**src/rtl/eo_noc_pkg.sv**
```systemverilog
// Shared definitions for the even-odd mesh router: direction encoding, port
// count and the even-odd admissible-direction function.
package eo_noc_pkg;

    localparam int NUM_PORTS = 5;

    typedef enum logic [2:0] {
        DIR_EAST  = 3'd0,
        DIR_WEST  = 3'd1,
        DIR_NORTH = 3'd2,
        DIR_SOUTH = 3'd3,
        DIR_LOCAL = 3'd4
    } dir_e;

    localparam logic [NUM_PORTS-1:0] MASK_EAST  = 5'b00001;
    localparam logic [NUM_PORTS-1:0] MASK_WEST  = 5'b00010;
    localparam logic [NUM_PORTS-1:0] MASK_NORTH = 5'b00100;
    localparam logic [NUM_PORTS-1:0] MASK_SOUTH = 5'b01000;
    localparam logic [NUM_PORTS-1:0] MASK_LOCAL = 5'b10000;

    // Even-odd turn model: returns one bit per direction that may be taken.
    function automatic logic [NUM_PORTS-1:0] route_mask(
        input logic [7:0] cur_x,
        input logic [7:0] cur_y,
        input logic [7:0] dest_x,
        input logic [7:0] dest_y,
        input logic [7:0] src_x
    );
        logic [NUM_PORTS-1:0] m;
        logic [NUM_PORTS-1:0] ns;
        m  = 5'b00000;
        ns = (dest_y > cur_y) ? MASK_NORTH : MASK_SOUTH;
        if (dest_x == cur_x) begin
            if (dest_y == cur_y) begin
                m = MASK_LOCAL;
            end else begin
                m = ns;
            end
        end else if (dest_x > cur_x) begin
            if (dest_y == cur_y) begin
                m = MASK_EAST;
            end else begin
                if (cur_x[0] || (cur_x == src_x)) begin
                    m = m | ns;
                end else begin
                    m = m;
                end
                if (dest_x[0] || (dest_x > (cur_x + 8'd1))) begin
                    m = m | MASK_EAST;
                end else begin
                    m = m;
                end
            end
        end else begin
            m = MASK_WEST;
            if (!cur_x[0] && (dest_y != cur_y)) begin
                m = m | ns;
            end else begin
                m = m;
            end
        end
        return m;
    endfunction

endpackage

```
**src/rtl/eo_flit_fifo.sv**
```systemverilog
// Input flit buffer: DEPTH entries, extra pointer bit distinguishes full from empty.
module eo_flit_fifo
    import eo_noc_pkg::*;
#(
    parameter int DW    = 38,
    parameter int DEPTH = 4
) (
    input  logic          clk,
    input  logic          rst,
    input  logic          push,
    input  logic [DW-1:0] wr_data,
    input  logic          pop,
    output logic [DW-1:0] rd_data,
    output logic          full,
    output logic          empty
);

    localparam int AW = $clog2(DEPTH);
    localparam logic [AW:0] PTR_ONE = {{AW{1'b0}}, 1'b1};

    logic [DW-1:0] mem_r [DEPTH];
    logic [AW:0]   wr_ptr_r;
    logic [AW:0]   rd_ptr_r;
    logic          do_push_s;
    logic          do_pop_s;

    assign full      = (wr_ptr_r[AW] != rd_ptr_r[AW]) && (wr_ptr_r[AW-1:0] == rd_ptr_r[AW-1:0]);
    assign empty     = (wr_ptr_r == rd_ptr_r);
    assign do_push_s = push && !full;
    assign do_pop_s  = pop && !empty;
    assign rd_data   = mem_r[rd_ptr_r[AW-1:0]];

    // Pointer state
    always_ff @(posedge clk or posedge rst) begin
        if (rst) begin
            wr_ptr_r <= {(AW+1){1'b0}};
            rd_ptr_r <= {(AW+1){1'b0}};
        end else begin
            if (do_push_s) begin
                wr_ptr_r <= wr_ptr_r + PTR_ONE;
            end else begin
                wr_ptr_r <= wr_ptr_r;
            end
            if (do_pop_s) begin
                rd_ptr_r <= rd_ptr_r + PTR_ONE;
            end else begin
                rd_ptr_r <= rd_ptr_r;
            end
        end
    end

    // Storage array write
    always_ff @(posedge clk) begin
        if (do_push_s) begin
            mem_r[wr_ptr_r[AW-1:0]] <= wr_data;
        end
    end

endmodule

```
**src/rtl/eo_adaptive_router_port.sv**
```systemverilog
// Single input port of an even-odd mesh router with per-output credit counters.
// Define EO_ADAPTIVE_EN to pick the admissible port with the most credit.
module eo_adaptive_router_port
    import eo_noc_pkg::*;
#(
    parameter int WIDTH   = 32,
    parameter int X_SIZE  = 4,
    parameter int Y_SIZE  = 4,
    parameter int DEPTH   = 4,
    parameter int CREDITS = 4,
    parameter int X_BITS  = $clog2(X_SIZE),
    parameter int Y_BITS  = $clog2(Y_SIZE)
) (
    input  logic                 clk,
    input  logic                 rst,
    input  logic [X_BITS-1:0]    cur_x,
    input  logic [Y_BITS-1:0]    cur_y,
    input  logic                 in_valid,
    output logic                 in_ready,
    input  logic [WIDTH-1:0]     in_data,
    input  logic [X_BITS-1:0]    in_dest_x,
    input  logic [Y_BITS-1:0]    in_dest_y,
    input  logic [X_BITS-1:0]    in_src_x,
    input  logic [NUM_PORTS-1:0] credit_ret,
    output logic                 out_valid,
    output logic [2:0]           out_port,
    output logic [WIDTH-1:0]     out_data,
    output logic [X_BITS-1:0]    out_dest_x,
    output logic [Y_BITS-1:0]    out_dest_y,
    output logic [X_BITS-1:0]    out_src_x,
    output logic                 route_err,
    output logic                 credit_err
);

    localparam int CW = $clog2(CREDITS + 1);
    localparam int FW = WIDTH + 2 * X_BITS + Y_BITS;

    logic                         fifo_full_s;
    logic                         fifo_empty_s;
    logic [FW-1:0]                head_s;
    logic [WIDTH-1:0]             head_data_s;
    logic [X_BITS-1:0]            head_dest_x_s;
    logic [Y_BITS-1:0]            head_dest_y_s;
    logic [X_BITS-1:0]            head_src_x_s;
    logic                         range_err_s;
    logic [NUM_PORTS-1:0]         adm_mask_s;
    logic [2:0]                   sel_port_s;
    logic                         sel_ok_s;
    logic                         issue_s;
    logic [NUM_PORTS-1:0][CW-1:0] credit_r;
    logic [NUM_PORTS-1:0][CW-1:0] credit_nxt_s;
    logic                         credit_err_nxt_s;

    assign in_ready = !fifo_full_s;
    assign issue_s  = !fifo_empty_s && sel_ok_s;

    eo_flit_fifo #(
        .DW    (FW),
        .DEPTH (DEPTH)
    ) u_fifo (
        .clk     (clk),
        .rst     (rst),
        .push    (in_valid),
        .wr_data ({in_src_x, in_dest_y, in_dest_x, in_data}),
        .pop     (issue_s),
        .rd_data (head_s),
        .full    (fifo_full_s),
        .empty   (fifo_empty_s)
    );

    assign head_data_s   = head_s[WIDTH-1:0];
    assign head_dest_x_s = head_s[WIDTH +: X_BITS];
    assign head_dest_y_s = head_s[WIDTH + X_BITS +: Y_BITS];
    assign head_src_x_s  = head_s[WIDTH + X_BITS + Y_BITS +: X_BITS];

    // Admissible directions for the head flit; off-mesh destinations sink locally
    always_comb begin
        range_err_s = (32'(head_dest_x_s) >= 32'(X_SIZE)) || (32'(head_dest_y_s) >= 32'(Y_SIZE));
        if (range_err_s) begin
            adm_mask_s = MASK_LOCAL;
        end else begin
            adm_mask_s = route_mask(8'(cur_x), 8'(cur_y), 8'(head_dest_x_s),
                                    8'(head_dest_y_s), 8'(head_src_x_s));
        end
    end

`ifdef EO_ADAPTIVE_EN
    // Output selection: most credit wins, earlier direction wins ties
    always_comb begin
        logic [CW-1:0] best_cnt;
        best_cnt   = {CW{1'b0}};
        sel_port_s = DIR_LOCAL;
        for (int p = 0; p < NUM_PORTS; p++) begin
            if (adm_mask_s[p] && (credit_r[p] > best_cnt)) begin
                best_cnt   = credit_r[p];
                sel_port_s = 3'(p);
            end else begin
                best_cnt   = best_cnt;
                sel_port_s = sel_port_s;
            end
        end
        sel_ok_s = (best_cnt != {CW{1'b0}});
    end
`else
    // Output selection: first admissible direction, then wait for its credit
    always_comb begin
        logic found;
        found      = 1'b0;
        sel_port_s = DIR_LOCAL;
        for (int p = 0; p < NUM_PORTS; p++) begin
            if (adm_mask_s[p] && !found) begin
                found      = 1'b1;
                sel_port_s = 3'(p);
            end else begin
                found      = found;
                sel_port_s = sel_port_s;
            end
        end
        sel_ok_s = (credit_r[sel_port_s] != {CW{1'b0}});
    end
`endif

    // Credit bookkeeping: issue and return in the same cycle cancel out
    always_comb begin
        logic dec;
        credit_nxt_s     = credit_r;
        credit_err_nxt_s = credit_err;
        for (int p = 0; p < NUM_PORTS; p++) begin
            dec = issue_s && (sel_port_s == 3'(p));
            if (credit_ret[p] && !dec) begin
                if (credit_r[p] == CW'(CREDITS)) begin
                    credit_err_nxt_s = 1'b1;
                end else begin
                    credit_nxt_s[p] = credit_r[p] + CW'(1);
                end
            end else if (dec && !credit_ret[p]) begin
                credit_nxt_s[p] = credit_r[p] - CW'(1);
            end else begin
                credit_nxt_s[p] = credit_r[p];
            end
        end
    end

    // Credit counter and sticky error registers
    always_ff @(posedge clk or posedge rst) begin
        if (rst) begin
            credit_r   <= {NUM_PORTS{CW'(CREDITS)}};
            credit_err <= 1'b0;
        end else begin
            credit_r   <= credit_nxt_s;
            credit_err <= credit_err_nxt_s;
        end
    end

    // Issued-flit output registers; fields hold between issues
    always_ff @(posedge clk or posedge rst) begin
        if (rst) begin
            out_valid  <= 1'b0;
            out_port   <= DIR_LOCAL;
            out_data   <= {WIDTH{1'b0}};
            out_dest_x <= {X_BITS{1'b0}};
            out_dest_y <= {Y_BITS{1'b0}};
            out_src_x  <= {X_BITS{1'b0}};
            route_err  <= 1'b0;
        end else begin
            out_valid <= issue_s;
            route_err <= issue_s && range_err_s;
            if (issue_s) begin
                out_port   <= sel_port_s;
                out_data   <= head_data_s;
                out_dest_x <= head_dest_x_s;
                out_dest_y <= head_dest_y_s;
                out_src_x  <= head_src_x_s;
            end else begin
                out_port   <= out_port;
                out_data   <= out_data;
                out_dest_x <= out_dest_x;
                out_dest_y <= out_dest_y;
                out_src_x  <= out_src_x;
            end
        end
    end

endmodule
```
**config.mk**
```make
export PLATFORM = asap7
export DESIGN_NAME = eo_adaptive_router_port
export DESIGN_NICKNAME = d
export VERILOG_FILES = /design/src/rtl/eo_noc_pkg.sv /design/src/rtl/eo_flit_fifo.sv /design/src/rtl/eo_adaptive_router_port.sv
export SDC_FILE = /design/constraint.sdc
export NUM_CORES = 1
export LEC_CHECK = 0
export BUFFER_PORTS_ARGS = -buffer_cell BUFx3_ASAP7_75t_R
export CAP_MARGIN = 30
export CORE_ASPECT_RATIO = 0.6
export CORE_MARGIN = 1
export CORE_UTILIZATION = 35
export CORNER = BC
export CTS_BUF_LIST = BUFx16f_ASAP7_75t_R
export DETAILED_ROUTE_END_ITERATION = 16
export MAX_ROUTING_LAYER = M5
export PLACE_DENSITY_LB_ADDON = 0.25
export SLEW_MARGIN = 30
export SYNTH_ARGS = -nofsm -noshare
export SYNTH_HDL_FRONTEND = slang
export SYNTH_SLANG_ARGS = --single-unit
```
**constraint.sdc**
```tcl
# times in ps, capacitances in fF
create_clock -name clk -period 535 [get_ports clk]
set_clock_uncertainty 10 [all_clocks]
set_input_delay 0 -clock clk [delete_from_list [all_inputs] [get_ports clk]]
set_output_delay 0 -clock clk [all_outputs]
set_load 1 [all_outputs]
```
# Yosys cells after proc, flatten, opt, wreduce, memory -nomap -nowiden
# Memories as Yosys holds them, arrays and structs flattened.
# Index checks and enable logic that the tools add are counted.
[word_totals]
regBits = 64
in_bits = 50
ram_bits = 152
word_cells = 154
output_inout_bits = 45
n_memories = 1
[classes]
n_mux = 46
addsub = 13
n_lt_le_gt_ge = 4
eq_ne = 21
n_reduce_logical = 55
[memory_table]
columns = ["memory", "words", "word_bits", "rd", "rd_ports_with_merged_regs", "write_ports", "line_no", "text"]
rows = [
  ["u_fifo.mem_r", 4, 38, 1, 0, 1, "eo_flit_fifo.sv:21", "logic [DW-1:0] mem_r [DEPTH];"],
]
[op_table]
columns = ["cell", "n"]
rows = [
  ["$mux W3", 21],
  ["$logic_and A1 B1 Y1", 24],
  ["$add A3 B1 Y3 const B", 7],
  ["$eq A3 B3 Y1 const B", 6],
  ["$logic_not A1 Y1", 17],
  ["$mux W1", 17],
  ["$mux W4", 4],
  ["$mux W5", 3],
  ["$sub A3 B1 Y3 const B", 5],
  ["$ne A2 B2 Y1 const B", 5],
  ["$reduce_and A2 Y1", 5],
  ["$reduce_bool A2 Y1", 5],
  ["$bmux W3 S3", 1],
  ["$eq A2 B2 Y1", 4],
  ["$eq A3 B2 Y1 const B", 2],
  ["$gt A2 B2 Y1", 2],
  ["$lt A3 B4 Y1 const B", 1],
  ["$add A2 B1 Y3 const B", 1],
  ["$eq A3 B1 Y1 const B", 1],
  ["$eq A3 B3 Y1", 1],
  ["$gt A2 B3 Y1", 1],
  ["$logic_not A3 Y1", 1],
  ["$reduce_bool A3 Y1", 1],
  ["$logic_or A1 B1 Y1", 2],
  ["2 further kinds", 2],
]

# Logic depth before layout (Yosys ltp)
# Gate-level depths: netlist (run 1).
# An unclocked memory read counts as a cell.
[depth]
ltp_word = 37
mapped_depth = 13
depth_no_buf = 10

# Cells and area by module
# A second synthesis (run 1) with hierarchy kept.
[unflattened]
cells_unflattened = 1216
area_unflattened_um2 = 154.679
[modules_own_cells]
columns = ["module", "seq_area_each_um2", "n_inst", "cells_each", "area_each_um2"]
rows = [
  ["eo_flit_fifo", 46.598, 1, 873, 106.755],
  ["eo_adaptive_router_port", 21.987, 1, 343, 47.924],
]

# Worst setup path before layout (run 1)
# Ideal clock, no wire load.
[synth_timing]
path_kind = "flip-flop to flip-flop"
from = "reg u_fifo.rd_ptr_r[0]"
to = "reg credit_r[12] in the netlist's numbering"
arrival_time_ps = 304.9
stages_incl_launch_ff = 14
required_time_ps = 510.3
setup_slack_ps = 205.4
path_cell_list = "DFFASRHQNx1 BUFx6f INVx2 OA211x2 BUFx2 OR3x1 MAJx2 OA222x2 OA211x2 AO221x2 BUFx6f OR3x1 OAI21x1 XNOR2x2"
[synth_between]
elab_chain_cells = 30
elab_cells_between_ends = 51
cone_classes = "order compare (3); eq/ne (7); mux (20); reduce/logical (20); memory (1)"
[synth_lines]
columns = ["element", "line_no", "text"]
rows = [
  ["start: declaration", "eo_flit_fifo.sv:23", "logic [AW:0] rd_ptr_r;"],
  ["start signal: assignment", "eo_flit_fifo.sv:37", "rd_ptr_r <= {(AW+1){1'b0}};"],
  ["start signal: assignment", "eo_flit_fifo.sv:45", "rd_ptr_r <= rd_ptr_r + PTR_ONE;"],
  ["start signal: assignment", "eo_flit_fifo.sv:47", "rd_ptr_r <= rd_ptr_r;"],
  ["branches (longest 25 deep; another with $mem_v2 Z4 W38)", "n/a", ""],
  ["$logic_and A1 B1 Y1 (*)", "eo_adaptive_router_port.sv:129", "dec = issue_s && (sel_port_s == 3'(p));"],
  ["$logic_not A1 Y1", "eo_adaptive_router_port.sv:130", "if (credit_ret[p] && !dec) begin"],
  ["$logic_and A1 B1 Y1", "eo_adaptive_router_port.sv:130", ""],
  ["$ne A2 B2 Y1 (no line) / $reduce_bool A2 Y1 (equally long branches)", "n/a", ""],
  ["$reduce_and A2 Y1 (no line)", "n/a", ""],
  ["end signal: assignment", "eo_adaptive_router_port.sv:147", "credit_r <= {NUM_PORTS{CW'(CREDITS)}};"],
  ["end signal: assignment", "eo_adaptive_router_port.sv:150", "credit_r <= credit_nxt_s;"],
  ["end: declaration", "eo_adaptive_router_port.sv:50", "logic [NUM_PORTS-1:0][CW-1:0] credit_r;"],
]
# Mark *: on every way between the ends. The select of a mux whose other input is x is not followed.
# A chain may end at the register's enable or synchronous reset.

# Worst setup path after layout (run 1)
[layout_timing]
from = "reg u_fifo.rd_ptr_r[0]"
to = "reg u_fifo.rd_ptr_r[2]"
[layout_between]
elab_chain_cells = 26
elab_cells_between_ends = 44
cone_classes = "add/sub (1); order compare (3); eq/ne (5); mux (19); reduce/logical (15); memory (1)"
[layout_lines]
columns = ["element"]
rows = [
  ["branches (longest 26 deep; another with $mem_v2 Z4 W38)"],
]
# Several ways; the timed one is not identified. The select of a mux whose other input is x is not followed.

==> results.toml, run 1 <==
[logic_synthesis]
synth_most_common_cell = "AO21x1"
synth_simple_gate_area_share_pct = 20.4
ys_top_cells_by_area = "DFFHQNx1, DFFASRHQNx1, AO21x1, NOR2x1, OA211x2"
ys.flop_type = "DFFHQNx1"
ys_seq_elements = 216
synth_top_area_share_pct = 30.3
synth_top_area_cell = "DFFHQNx1"
avgSynthCellArea_um2 = 0.133
synth_area_um2 = 146
synth_xor_area_share_pct = 2.98
synth_cells = 1100
synthAdderAreaFrac_pct = 0.448
ys_seq_area_share_pct = 46.9
synthTopCellsByCount = "AO21x1, NOR2x1, DFFHQNx1"
synth-compound-area-share_pct = 21.3
synth_comb_area_leader = "compound AO/OA/AOI/OAI gates"
synth-async-reset-ratio_pct = 29.6
yosys_warnings = 1
synth_cell_types = 41

[worst_setup_path]
cp_slowest_stage_delay_ps = 60
critPathLaunchType = "flop"
path_class = "reg2reg"
crit_chain = "INVx2 -> OA211x2 -> OR3x1 -> MAJx2 -> OA222x2 -> OA211x2 -> AO221x2 -> BUFx3 -> OR3x1 -> XOR2x2"
required_ps = 566
end_kind = "flop"
path_max_fanout = 41
critPathBufInv = 2
cp.arrival_ps = 471
cpLargestDelayFamily = "compound AO/OA/AOI/OAI gates"
critPathSlowestCell = "OA211x2"

[timing]
rsz0062_at_grt = "false"
fin_crit_ps = 440
tightest_slew_ps = 167
relSlewSlack_pct = 47.8
slew_viol_final = 0
hold_viol = 0
layout_setup_ws_ps = 94.9
max_freq_mhz = 2270
fin_setup_tns_ps = 0
setup_viol = 0
period_share_pct = 82.3

[clock_network]
numCtsBuffers = 13
cts_tree = "done"
cts_hold_buf = 259
clkSlewWorstSetupHoldPaths_ps = 15
cts.htree.levels = 1
postCtsSetupRepairBufs = 0
cts_root_buffer = "BUFx16f"
clock_sinks = 216
insertion_delay_ps = 55
cts_resized = 0
clock_path_buffers = 3

[floorplan]
die-area_um2 = 507
start_util_pct = 35.5
coreArea_um2 = 413
fp.dieW_um = 28.4
pin_count = 95
die_height_um = 17.8
rows = 58

[route]
wirelength_um = 2950
remaining_drc_errors = 0
dr_total_vias = 10314
drtIter0Drc = 288
routed_via_density = 6.35
m3_length_um = 1250
wl_per_cell_um = 1.82
ant_nets = 0
drt-m2-wl_um = 1450
dr.pass1.iters = 4
dr_wl_m4_um = 176

[place]
place_worst_setup_slack_ps = 98.3
portBuffers = 93
postPlaceCellArea_um2 = 158
gp_congestion = 0.589
detailed_place_hpwl_um = 1850

[global_routing]
grt_pass1_vias = 9431
use_m2_pct = 19.3
grt_overflow = 0
grt_util_m4_pct = 1.74
grt_usage_pct = 9.23
grt_use_m3_pct = 12.7
grt_max_degree = 83
grt_pass1_wl_um = 4760
gr-max-usage-layer = "M2"

[power_and_ir_drop]
ir_drop_mv = 7.72
p_leak_nw = 104
power.density_mw_per_mm2 = 23700

[flow_run]
max_cap_violations = 0

[layout]
syn_to_final_growth_pct = 24.0
layout-drive-gt1-share_pct = 38.7
fin_area_um2 = 182
num_antenna_cells = 0
fin_nets = 1523

[status]
status = "finished, final reports clean"

[min_path]
hold_class = "in2reg"
[final timing paths]
kind	from	endpoint	slack, ps	cells after the start
worst max-delay path	u_fifo.rd_ptr_r[0]	u_fifo.rd_ptr_r[2]	95	10
worst min-delay path	in_data[9]	u_fifo.mem_r[2][9]	2	6
worst max register to register	u_fifo.rd_ptr_r[0]	u_fifo.rd_ptr_r[2]	95	10
worst min register to register	credit_r[11]	credit_r[11]	36	1
max in group asynchronous	rst	out_port[2]	435	7
min in group asynchronous	rst	out_data[5]	5	7
[sequential cells by signal (all words and copies together), names as in the netlist]
signal and count:
u_fifo.mem_r 152, u_fifo.wr_ptr_r 3, credit_err 1, out_data 32, out_dest_x 2, out_src_x 2
out_valid 1, out_dest_y 2, out_port 3, u_fifo.rd_ptr_r 3, credit_r 15
[through the flow]
stage / util (%) / std cells / hold WS [ps] / power (mW)
3_5_place_dp: 38.2 / 1345 / 5.00 / 3.73
4_1_cts: 44.0 / 1625 / 0.0571 / 4.31
6_report: 44.0 / 1625 / 2.08 / 4.30
3_3_place_gp: 38.1 / 1344 / 5.04 / 3.71
2_1_floorplan: - / 1163 / -6.42 / 3.49
5_1_grt: 44.0 / 1625 / 1.70 / 4.47
[layout make-up]
type,count,area (µm²)
clock buffer,14,4.49
clock inverter,7,0.510
timing repair buffer,366,28.7
inverter,137,6.07
tap,146,4.26
multi-input combinational,674,66.1
tie,65,2.84
fill,2215,231
sequential,216,68.6
[metal layers]
layer | share of wire [%] | vias to the layer above
M1 | - | 4256
M2 | 49 | 5591
M3 | 42 | 383
M4 | 6.0 | 84
M5 | 2.5 | 0
M6 | 0 | 0
M7 | 0 | -
[power by group]
group          switching, mW  leakage (nW)  internal [mW]  total (mW)
Clock                  0.227          4.91          0.246       0.473
Sequential             0.232          31.3           1.21        1.44
Combinational           1.07          67.5           1.31        2.38
[worst min-delay path: stages]
cell and delay (ps):
BUFx2 10, BUFx2 12, BUFx2 12, BUFx3 11
BUFx2 15, AO21x1 16
[kinds of logic (layout without fill, tap and decap cells)]
logic type,count (synthesis),count (layout)
buf+inv,208,524
simple gates,334,334
compound gates,308,308
xor+xnor,27,27
flops,216,216
fa+ha+maj,5,5
other cells,2,65
[cells in the final DEF, fill, tap and decap left out, types with 5 or more instances in the layout]
cell type    netlist  final
AND2x2            19     19
AND3x1            14     12
AO21x1           165    165
AO22x1             8      8
BUFx16f            0     15
BUFx2             59    259
BUFx3              7    102
DFFASRHQNx1       64     64
DFFHQNx1         152    152
INVx1            135    135
INVx2              1      5
MAJx2              5      5
NAND2x1           79     79
NOR2x1           161    161
OA211x2           73     73
OA21x2            43     43
OR2x2              8      8
OR3x1             41     41
TIEHIx1            1     64
XNOR2x2           23     23
Power figures use the tool's default switching activity.
==> run 2: changes to the inputs <==
- clock period: 535 -> 360 ps (I/O delays scaled with it)
==> results.toml, run 2 (synthesis gave the netlist of run 1 again) <==
[layout]
layout-drive-gt1-share_pct = 39.1
nFillCells = 2178
final_common_cell = "BUFx2"
layout_common_cells = "BUFx2, AO21x1, NOR2x1, DFFHQNx1, INVx1"
fin_nets = 1532
syn_to_final_growth_pct = 24.9
largest_reg_flops = 152
num_antenna_cells = 0
fin_area_um2 = 183

[floorplan]
fp.dieW_um = 28.4
pin_count = 95
coreArea_um2 = 413
die-area_um2 = 507
start_util_pct = 35.5
rows = 58
die_height_um = 17.8

[clock_network]
clock_path_buffers = 3
numCtsBuffers = 13
insertion_delay_ps = 54
cts_tree = "done"
clkSlewWorstSetupHoldPaths_ps = 16
cts_root_buffer = "BUFx16f"
clock_sinks = 216
cts.htree.levels = 1

[route]
wirelength_um = 3110
routed_via_density = 6.41
dr_total_vias = 10465
dr.pass1.iters = 4
drtIter0Drc = 211
ant_nets = 0
remaining_drc_errors = 0
wl_per_cell_um = 1.90

[power_and_ir_drop]
p_leak_nw = 105
p_clk_share_pct = 10.5
ir_drop_mv = 9.36
comb_power_share_pct = 56.7
p_switching_mw = 2.33
power.density_mw_per_mm2 = 35900
seqPwrFrac_pct = 32.8
fin_total_pwr_mw = 6.57
swShare_pct = 35.5
internal_power_mw = 4.24

[place]
postPlaceCellArea_um2 = 160
portBuffers = 93
place_worst_setup_slack_ps = 4.68
detailed_place_hpwl_um = 2010
gp_congestion = 0.598

[min_path]
hold_class = "in2reg"
holdPathStages = 6

[worst_setup_path]
cp.arrival_ps = 386
end_kind = "flop"
critPathLaunchType = "flop"
path_max_fanout = 42
required_ps = 397
reg2regPathDepth = 11
path_class = "reg2reg"

[status]
status = "finished, final reports clean"

[timing]
fin_setup_tns_ps = 0
period_share_pct = 96.8
hold_viol = 0
fin_crit_ps = 349
max_freq_mhz = 2870
slew_viol_final = 0
layout_setup_ws_ps = 11.4
rsz0062_at_grt = "false"
setup_viol = 0
tightest_slew_ps = 109
relSlewSlack_pct = 66.0

[global_routing]
grt_usage_pct = 9.58
grt_overflow = 0
grt_max_degree = 45
grt_pass1_wl_um = 4890
grt_pass1_vias = 9475

[flow_run]
max_cap_violations = 0
## run 2: cell types whose count changed in the layout (fill, tap and decap cells not counted), sizes merged
| cell | delta |
|---|---|
| INV | -1 |
| AO221 | +1 |
| BUF | +8 |
## run 2: what timing repair did
| item | 4_1_cts | 5_1_grt |
|---|---|---|
| resized for setup | 0 | 1 |
| endpoints found under the hold margin | 211 | 0 |
| setup buffers | 0 | 1 |
| setup endpoints to repair | 0 | 30 |
| hold buffers | 250 | 0 |
## run 2: final timing paths
check / start / to / slack, ps
setup / recovery: u_fifo.rd_ptr_r[1] / u_fifo.mem_r[1][29] / 11
hold / removal: in_data[25] / u_fifo.mem_r[2][25] / 4
setup reg to reg: u_fifo.rd_ptr_r[1] / u_fifo.mem_r[1][29] / 11
hold reg to reg: credit_r[11] / credit_r[11] / 34
max in group asynchronous: rst / out_data[0] / 255
min in group asynchronous: rst / out_src_x[0] / 14
## run 2: worst max-delay path, cell delays in order (launching register included)
cell	delay, ps
DFFASRHQNx1	46
BUFx3	35
BUFx16f	29
XNOR2x2	29
AND2x2	18
NAND2x1	16
AND3x1	25
AND2x2	41
BUFx6f	30
NOR2x1	11
AO21x1	16
BUFx2	13
## run 2: per-stage QoR
stage                     hold WS, ps  cells  util [%]
after floorplan                 -6.42   1163         -
after global placement           7.52   1360      38.6
after detailed placement         7.57   1361      38.7
after CTS                    0.000250   1631      44.3
after global routing             1.48   1633      44.3
final                            3.66   1633      44.3
## run 2: per-layer routing
metal	wire length, µm	vias up	global-route usage [%]
M6	0	0	-
M3	1310	407	13.0
M7	0	-	-
M4	201	79	1.67
M5	79	0	1.25
M1	-	4276	-
M2	1520	5703	20.3
## run 2: layout make-up
type / instances / area [µm²] / share of cell area (%)
flip-flops and latches: 216 / 68.6 / 37.5
inverters: 137 / 6.07 / 3.32
tie cells: 65 / 2.84 / 1.55
clock buffers: 14 / 4.49 / 2.46
repair buffers: 374 / 30.0 / 16.4
clock inverters: 6 / 0.408 / 0.223
well taps: 146 / 4.26 / 2.33
multi-input cells: 675 / 66.2 / 36.2
## run 2: power groups by stage
stage	combinational, mW	sequential (mW)	clock [mW]
floorplan	3.03	2.15	0
detailed placement	3.51	2.18	0
finish	3.72	2.15	0.691
global placement	3.49	2.18	0
CTS	3.70	2.15	0.702
global route	3.91	2.18	0.727
